$ cat src/rtl/instruction_mem_ldr_pkg.sv
// Shared definitions for the loadable instruction memory: controller state encoding
// and the default no-operation word.
package imem_pkg;

    typedef enum logic [1:0] {
        IMEM_CLEAR = 2'd0,
        IMEM_RUN   = 2'd1,
        IMEM_LOAD  = 2'd2
    } imem_state_e;

    localparam logic [31:0] NOP_WORD_DEFAULT = 32'h0000_0000;

    // A fetch address is misaligned when it does not point at a word boundary.
    function automatic logic is_misaligned(input logic [1:0] byte_lsb);
        return (byte_lsb != 2'b00);
    endfunction

endpackage

$ cat src/rtl/instruction_mem_ldr_array.sv
// Instruction storage: DEPTH x DATA_W, one write port and one synchronous read port.
// The array has no reset; its contents are initialised by the clear sequence.
module imem_array #(
    parameter int DATA_W = 32,
    parameter int DEPTH  = 64,
    parameter int IDX_W  = $clog2(DEPTH)
) (
    input  logic              clk,
    input  logic              wr_en,
    input  logic [IDX_W-1:0]  wr_idx,
    input  logic [DATA_W-1:0] wr_data,
    input  logic              rd_en,
    input  logic [IDX_W-1:0]  rd_idx,
    output logic [DATA_W-1:0] rd_data
);

    logic [DATA_W-1:0] mem_r [DEPTH];
    logic [DATA_W-1:0] rd_data_r;

    // Write port and registered read port; read data holds when no read is issued.
    always_ff @(posedge clk) begin
        if (wr_en) begin
            mem_r[wr_idx] <= wr_data;
        end
        if (rd_en) begin
            rd_data_r <= mem_r[rd_idx];
        end
    end

    assign rd_data = rd_data_r;

endmodule

$ cat src/rtl/instruction_mem_ldr.sv
// Loadable instruction memory for the fetch stage: clears to NOP after reset, accepts a
// sequential program load, and serves registered fetches with alignment/range fault flags.
module instruction_mem_ldr
    import imem_pkg::*;
#(
    parameter int                DATA_W   = 32,
    parameter int                ADDR_W   = 32,
    parameter int                DEPTH    = 64,
    parameter logic [DATA_W-1:0] NOP_WORD = DATA_W'(NOP_WORD_DEFAULT)
) (
    input  logic              clk,
    input  logic              rst,
    input  logic              fetch_req,
    input  logic [ADDR_W-1:0] fetch_addr,
    output logic              fetch_ready,
    output logic              fetch_valid,
    output logic [DATA_W-1:0] instruction,
    output logic              fault_align,
    output logic              fault_range,
    input  logic              load_start,
    input  logic              load_valid,
    input  logic              load_last,
    input  logic [DATA_W-1:0] load_data,
    output logic              load_ready,
    output logic              load_done,
    output logic              busy
);

    localparam int                IDX_W    = $clog2(DEPTH);
    localparam int                WIDX_W   = ADDR_W - 2;
    localparam logic [IDX_W-1:0]  LAST_IDX = IDX_W'(DEPTH - 1);
    localparam logic [WIDX_W-1:0] DEPTH_W  = WIDX_W'(DEPTH);

    imem_state_e       state_r;
    imem_state_e       state_s;
    logic [IDX_W-1:0]  ptr_r;
    logic [IDX_W-1:0]  ptr_s;
    logic              wr_en_s;
    logic [DATA_W-1:0] wr_data_s;
    logic              load_done_s;

    logic [WIDX_W-1:0] word_idx_s;
    logic              align_s;
    logic              range_s;
    logic              fire_s;
    logic              rd_en_s;
    logic [DATA_W-1:0] rd_data_s;

    logic              fetch_valid_r;
    logic              fault_align_r;
    logic              fault_range_r;
    logic              nop_sel_r;
    logic              load_done_r;

    // State and write-pointer registers.
    always_ff @(posedge clk or negedge rst) begin
        if (!rst) begin
            state_r <= IMEM_CLEAR;
            ptr_r   <= {IDX_W{1'b0}};
        end else begin
            state_r <= state_s;
            ptr_r   <= ptr_s;
        end
    end

    // Next-state, pointer advance and array write control.
    always_comb begin
        state_s     = state_r;
        ptr_s       = ptr_r;
        wr_en_s     = 1'b0;
        wr_data_s   = NOP_WORD;
        load_done_s = 1'b0;
        case (state_r)
            IMEM_CLEAR: begin
                wr_en_s = 1'b1;
                if (ptr_r == LAST_IDX) begin
                    state_s = IMEM_RUN;
                    ptr_s   = {IDX_W{1'b0}};
                end else begin
                    ptr_s   = ptr_r + IDX_W'(1);
                end
            end
            IMEM_RUN: begin
                if (load_start) begin
                    state_s = IMEM_LOAD;
                    ptr_s   = {IDX_W{1'b0}};
                end else begin
                    state_s = IMEM_RUN;
                end
            end
            IMEM_LOAD: begin
                if (load_valid) begin
                    wr_en_s   = 1'b1;
                    wr_data_s = load_data;
                    // Terminal compare on the last index so the pointer never overflows.
                    if (load_last || (ptr_r == LAST_IDX)) begin
                        state_s     = IMEM_RUN;
                        ptr_s       = {IDX_W{1'b0}};
                        load_done_s = 1'b1;
                    end else begin
                        ptr_s = ptr_r + IDX_W'(1);
                    end
                end else begin
                    state_s = IMEM_LOAD;
                end
            end
            default: begin
                state_s = IMEM_CLEAR;
                ptr_s   = {IDX_W{1'b0}};
            end
        endcase
    end

    // Fetch decode: faults are checked on the full word index, so no address wraps.
    always_comb begin
        word_idx_s = fetch_addr[ADDR_W-1:2];
        align_s    = is_misaligned(fetch_addr[1:0]);
        range_s    = (word_idx_s >= DEPTH_W);
        fire_s     = (state_r == IMEM_RUN) && fetch_req;
        rd_en_s    = fire_s && !align_s && !range_s;
    end

    imem_array #(
        .DATA_W (DATA_W),
        .DEPTH  (DEPTH),
        .IDX_W  (IDX_W)
    ) u_array (
        .clk     (clk),
        .wr_en   (wr_en_s),
        .wr_idx  (ptr_r),
        .wr_data (wr_data_s),
        .rd_en   (rd_en_s),
        .rd_idx  (word_idx_s[IDX_W-1:0]),
        .rd_data (rd_data_s)
    );

    // Fetch response and load-completion registers.
    always_ff @(posedge clk or negedge rst) begin
        if (!rst) begin
            fetch_valid_r <= 1'b0;
            fault_align_r <= 1'b0;
            fault_range_r <= 1'b0;
            nop_sel_r     <= 1'b1;
            load_done_r   <= 1'b0;
        end else begin
            fetch_valid_r <= fire_s;
            load_done_r   <= load_done_s;
            if (fire_s) begin
                fault_align_r <= align_s;
                fault_range_r <= range_s;
                nop_sel_r     <= align_s || range_s;
            end
        end
    end

    // A faulting fetch skips the array read, so the held read data is masked with NOP.
    assign instruction = nop_sel_r ? NOP_WORD : rd_data_s;
    assign fetch_valid = fetch_valid_r;
    assign fault_align = fault_align_r;
    assign fault_range = fault_range_r;
    assign load_done   = load_done_r;
    assign fetch_ready = (state_r == IMEM_RUN);
    assign load_ready  = (state_r == IMEM_LOAD);
    assign busy        = (state_r == IMEM_CLEAR) || (state_r == IMEM_LOAD);

endmodule
$ cat config.mk
export PLATFORM = ihp-sg13g2
export DESIGN_NAME = instruction_mem_ldr
export DESIGN_NICKNAME = d
export VERILOG_FILES = /design/src/rtl/instruction_mem_ldr_pkg.sv /design/src/rtl/instruction_mem_ldr_array.sv /design/src/rtl/instruction_mem_ldr.sv
export SDC_FILE = /design/constraint.sdc
export NUM_CORES = 2
export LEC_CHECK = 0
export ABC_AREA = 1
export BUFFER_PORTS_ARGS = -buffer_cell sg13g2_buf_4
export CAP_MARGIN = 20
export CORE_ASPECT_RATIO = 1.25
export CORE_UTILIZATION = 50
export CTS_BUF_LIST = sg13g2_buf_2 sg13g2_buf_4 sg13g2_buf_8
export CTS_CLUSTER_SIZE = 5
export DETAILED_ROUTE_END_ITERATION = 7
export PLACE_DENSITY = 0.71
export REMOVE_ABC_BUFFERS = 1
export SLEW_MARGIN = 30
export SYNTH_ARGS = -nofsm -noshare
export SYNTH_HDL_FRONTEND = slang
export SYNTH_HIERARCHICAL = 1
export SYNTH_SLANG_ARGS = --single-unit
$ cat constraint.sdc
create_clock -name clk -period 1.94 [get_ports clk]
set_clock_uncertainty 0.1 [all_clocks]
set_input_delay 0.291 -clock clk [delete_from_list [all_inputs] [get_ports clk]]
set_output_delay 0.291 -clock clk [all_outputs]
set_load 0.01 [all_outputs]
## Yosys cells after proc, flatten, opt, wreduce, memory -nomap -nowiden

Memories as Yosys holds them, arrays and structs flattened. A register that Yosys moved wholly into a read port is not among the register bits.
Cells that the tools add are included.

- $add $sub $neg: 1
- Magnitude comparators: 1
- Eq/ne operators: 7
- Muxes and demuxes: 20
- Reductions and logical operators: 12

Operators by type and width:

| operator | count |
|---|---|
| $mux 32 | 3 |
| $ge 30x7->1 const B | 1 |
| $mux 6 | 4 |
| $pmux 6 s3 | 1 |
| $mux 2 | 4 |
| $add 6x1->6 const B | 1 |
| $eq 6x6->1 const B | 1 |
| $mux 1 | 6 |
| $pmux 2 s3 | 1 |
| $ne 2x2->1 const B | 2 |
| $reduce_and 2->1 | 2 |
| $logic_and 1x1->1 | 3 |
| $logic_or 1x1->1 | 3 |
| $ne 3x2->1 const B | 1 |
| $eq 2x1->1 const B | 1 |
| $eq 2x2->1 const B | 1 |
| $logic_not 1->1 | 2 |
| $logic_not 2->1 | 1 |
| $ne 2x1->1 const B | 1 |
| $pmux 1 s2 | 1 |
| $reduce_bool 2->1 | 1 |

- Bits in registers: 13
- Bits in writable memories: 2048
- Memories: 1

Memories:

| memory | depth | width | rd ports | clocked after Yosys merged registers in | write ports | RTL line | RTL |
|---|---|---|---|---|---|---|---|
| u_array.mem_r | 64 | 32 | 1 | 1 | 1 | instruction_mem_ldr_array.sv:17 | `logic [DATA_W-1:0] mem_r [DEPTH];` |

## Depth between registers and ports, before layout

- Word-level depth: 5
- Gate-level depth with buffers: 15
- Depth with buffers taken out: 13

## Modules after synthesis

The synthesis kept the hierarchy.

By module, submodules not included:

| module | instances | cells each | area each (µm²) | seq. area each (µm²) |
|---|---|---|---|---|
| imem_array | 1 | 11740 | 193280.8 | 101896.7 |
| instruction_mem_ldr | 1 | 210 | 2155.5 | 636.9 |

## Worst setup path before layout

Ideal clock, no wire load.

- Path type: input port to flip-flop
- Start: input load_valid
- End: memory u_array.mem_r[20][21]
- Library setup time: 0.128 ns
- Arrival time: 1.209 ns
- Path slack: 0.502 ns
- Cell stages on the path: 12
- Path buffers: 4
- Cells stage by stage: inv_1 -> nor3_2 -> nor2_1 -> inv_1 -> nand2b_1 -> buf_2 -> nor3_1 -> buf_4 -> nand2_2 -> buf_4 -> buf_4 -> o21ai_1

- Word-level cells in the longest chain between the ends: 4
- Elaborated cells between the ends (all ways): 6
- Classes of those cells: mux (6)

RTL lines:

| item | RTL line | RTL |
|---|---|---|
| from (decl) | instruction_mem_ldr.sv:21 | `input logic load_valid,` |
| $mux 1 | instruction_mem_ldr.sv:92 | `if (load_valid) begin` |
| $pmux 1 s2 | instruction_mem_ldr.sv:73 | `case (state_r)` |
| via wr_en_s | instruction_mem_ldr.sv:38 | `logic wr_en_s;` |
| $mux 1 | instruction_mem_ldr_array.sv:22 | `if (wr_en) begin` |
| $mux 1 (not written as such) | instruction_mem_ldr_array.sv:23 | `mem_r[wr_idx] <= wr_data;` |
| to (decl) | instruction_mem_ldr_array.sv:17 |  |

The timed path passes the listed nets, and every way through them passes these cells.

## Final worst setup path

- Start: register state_r[0]
- End: memory u_array.mem_r[10][10]

- Word-level cells in the longest chain between the ends: 4
- Elaborated cells between the ends (all ways): 6
- Classes of those cells: eq/ne (1); mux (4); reduce/logical (1)

RTL lines:

| item | RTL line | RTL |
|---|---|---|
| from (decl) | instruction_mem_ldr.sv:34 | `imem_state_e state_r;` |
| from (signal assigned) | instruction_mem_ldr.sv:61 | `state_r <= state_s;` |
| $eq 2x2->1 / $logic_not 2->1 (equally long branches) | instruction_mem_ldr.sv:73 |  |
| $pmux 1 s2 (*) | instruction_mem_ldr.sv:73 |  |
| via wr_en_s | instruction_mem_ldr.sv:38 |  |
| $mux 1 (*) | instruction_mem_ldr_array.sv:22 |  |
| $mux 1 (not written as such) (*) | instruction_mem_ldr_array.sv:23 |  |

The timed path passes the listed nets; every way through them passes the cells marked *.

==> flow_metrics.py <==
metrics = {
    "cts": {
        "clk_latency_ns": 0.55,
        "cts_buffers": 500,
        "clk_pin_slew_worst_paths_ns": 0.03,
        "cts_buffer_depth": 4,
        "clkSinkCount": 2093,
        "htree_levels": 6,
        "tritoncts": "done",
        "cts-root-buf": "buf_8",
    },
    "floorplanning": {
        "taps": 0,
        "rows": 184,
        "core-area_sq_um": 388600,
        "initial_core_util_pct": 50.29,
        "ioPinCount": 109,
        "die_area_sq_um": 436100,
        "die_h_um": 734.0,
        "die_w_um": 594.2,
    },
    "grt": {
        "grt_pass1_wl_mm": 660.9,
        "antenna_found_initial": 8,
        "grt_use_total_pct": 12.96,
        "grt_pass1_vias": 88280,
        "grt_remaining_overflow": 0,
        "grt_max_degree": 17,
    },
    "routing": {
        "drcViolationCount": 0,
        "routedWlPerCell_um": 28.69,
        "wl_metal2_mm": 221.9,
        "firstDrtPassIters": 5,
        "dr_total_vias": 92230,
        "vias_per_cell": 5.858,
        "routed_wl_mm": 451.8,
        "drt-initial-drc-count": 6357,
        "wl_metal4_mm": 33.58,
        "wl_metal3_mm": 195.2,
        "ant_nets": 0,
    },
    "setup_path": {
        "startpoint": "state_r[0]",
        "endpoint": "u_array/mem_r[10][10]",
        "crit_chain": "nor3_2 > nor2_1 > inv_1 > nand2b_1 > nor3_1 > buf_8 > nand2_2 > buf_4 > buf_8 > buf_1 > o21ai_1",
        "end_kind": "flop",
        "path_common_cell": "buf_8",
        "worst_setup_path_start_kind": "flop",
        "r2r_cells": 11,
        "crit_required_ns": 2.24,
        "crit_type": "flop to flop",
        "reg2reg_from": "state_r[0]",
        "arrival_ns": 2.21,
        "cpPeakStageDelay_ns": 0.24,
        "rr_endpoint": "u_array/mem_r[10][10]",
        "path_buf_inv": 5,
        "crit_family": "buffers and inverters",
        "r2r_slack_ns": 0.03,
        "cp_max_fo": 8,
        "crit_path_top_delay_cell": "dfrbpq_1",
        "cp.depth": 11,
    },
    "place": {
        "place_area_sq_um": 214800,
        "io_buffer_count": 108,
        "dpl.hpwl_mm": 349.1,
        "gp_congestion": 0.5164,
    },
    "run_status": {
        "status": "finished with violations",
        "violations": "max-fanout violations",
    },
    "yosys": {
        "synth_compound_area_share_pct": 13.60,
        "ys_seq_area_share_pct": 52.46,
        "ys_ff_latch": 2093,
        "synth_mux_area_share_pct": 0,
        "ys_types": 28,
        "synth_flop_cell": "dfrbpq_1",
        "syn-cell-area_sq_um": 195400,
        "synth.avg_cell_area_sq_um": 16.35,
        "synthCells": 11950,
        "ys_warn_count": 4,
        "synth_comb_area_leader": "simple AND/OR/NAND/NOR gates",
        "synthSimpleGateAreaFrac_pct": 21.05,
        "synthXorXnorAreaFrac_pct": 0.02228,
    },
    "layout": {
        "final_util_pct": 58.65,
        "finish.instance_area_sq_um": 227900,
        "layout-drive-gt1-share_pct": 11.81,
        "diodes": 0,
        "most-common-layout-cells": "nand2_1, o21ai_1, dfrbpq_1, tiehi, nand3_1",
        "fin_nets": 15790,
        "syn_to_final_growth_pct": 16.61,
        "final_common_cell": "nand2_1",
    },
    "power_and_ir_drop": {
        "p_leak_nw": 11260,
        "p_per_area_nw_per_um2": 466.8,
        "power_mw": 106.4,
        "peakVddDrop_mv": 19.27,
    },
    "sta": {
        "slew_headroom_pct": 80.63,
        "rsz0062_at_grt": "yes",
        "drv_fanout": 1,
        "finalCritPeriodShare_pct": 98.47,
        "slew_viol_final": 0,
        "setup_viol": 0,
        "post-route-min-period_ns": 1.910,
        "finalHoldViolations": 0,
        "fmax_mhz": 523.5,
        "hold_ws_ns": 0.06439,
        "worst_pin_slew_ns": 0.4856,
    },
    "worst_hold_path": {
        "hold_class": "input pin to flop",
    },
    "job": {
        "cap_violations": 0,
    },
}
[sequential cells by signal (all words and copies together), names as in the netlist]
register	flops
fault_align	1
fault_range	1
fetch_valid	1
load_done	1
nop_sel_r	1
ptr_r	6
state_r	2
u_array/mem_r	2048
u_array/rd_data	32
[how the worst min path moves through the flow]
stage / depth (start not counted) / startpoint / slack (ns) / to
after global placement: 2 / u_array/mem_r[61][6] / 0.17 / u_array/mem_r[61][6]
after detailed placement: 2 / u_array/mem_r[61][6] / 0.18 / u_array/mem_r[61][6]
after CTS: 5 / load_data[2] / 0.008 / u_array/mem_r[46][2]
after floorplan: 2 / u_array/mem_r[10][6] / 0.17 / u_array/mem_r[10][6]
final: 5 / load_data[17] / 0.06 / u_array/mem_r[60][17]
after global routing: 5 / load_data[17] / 0.003 / u_array/mem_r[61][17]
[area by class of cell]
class | count | area (sq um)
sequential | 2093 | 102500
timing repair buffer | 2358 | 26830
clock buffer | 529 | 12480
clock inverter | 1 | 7.258
fill | 20870 | 160700
inverter | 573 | 3161
multi-input combinational | 8112 | 67790
tie | 2080 | 15100
[layer usage]
metal   part of all wire, %  vias to the layer above  track usage [%]
Metal1                    -                    46660                -
Metal2                   49                    42150            31.14
Metal3                   43                     3370            20.52
Metal4                  7.4                       53            1.081
Metal5                 0.25                        -          0.07579
[logic make-up after synthesis]
kind of cell / count (synthesis)
simple gates: 5179
compound gates: 2930
flops: 2093
buf+inv: 1744
xor+xnor: 3
other cells: 1
[synth_stat cells (100+ instances only)]
| master | number | area [sq um] |
|---|---|---|
| buf_4 | 328 | 4761 |
| a21oi_1 | 463 | 4200 |
| nand2b_1 | 170 | 1542 |
| buf_1 | 231 | 1677 |
| o21ai_1 | 2466 | 22370 |
| buf_8 | 398 | 9388 |
| dfrbpq_1 | 2093 | 102500 |
| nand3_1 | 1460 | 13250 |
| buf_16 | 116 | 5262 |
| nand2_2 | 100 | 1089 |
| nand2_1 | 3280 | 23800 |
| inv_1 | 564 | 3070 |
[worst register-to-register path, stage by stage, from the launching register on]
cell and delay, ns:
dfrbpq_1 0.24, nor3_2 0.15, nor2_1 0.08, inv_1 0.06, nand2b_1 0.13, nor3_1 0.18, buf_8 0.17, nand2_2 0.09
buf_4 0.13, buf_8 0.09, buf_1 0.18, o21ai_1 0.15
[report_power, final]
part | internal (mW) | switching [mW] | total (mW)
combinational | 3.68 | 6.54 | 10.2
clock | 20.0 | 12.7 | 32.7
sequential | 62.5 | 1.01 | 63.5
[metrics by stage]
stage          instances  setup TNS, ns  setup WS [ns]
2_1_floorplan      12860        -633.01         -1.377
3_3_place_gp       15170         -6.910        -0.4115
3_5_place_dp       15180         -11.10        -0.5907
4_1_cts            15730        -0.3642       -0.03610
5_1_grt            15750        -0.2032       -0.05393
6_report           15750              0        0.02975
[repair_timing]
action,CTS,global route
hold endpoints to repair,34,5
setup endpoints to repair,27,287
gates resized for setup,5,24
setup buffers,0,11
hold buffers,23,2
Power figures use the tool's default switching activity.
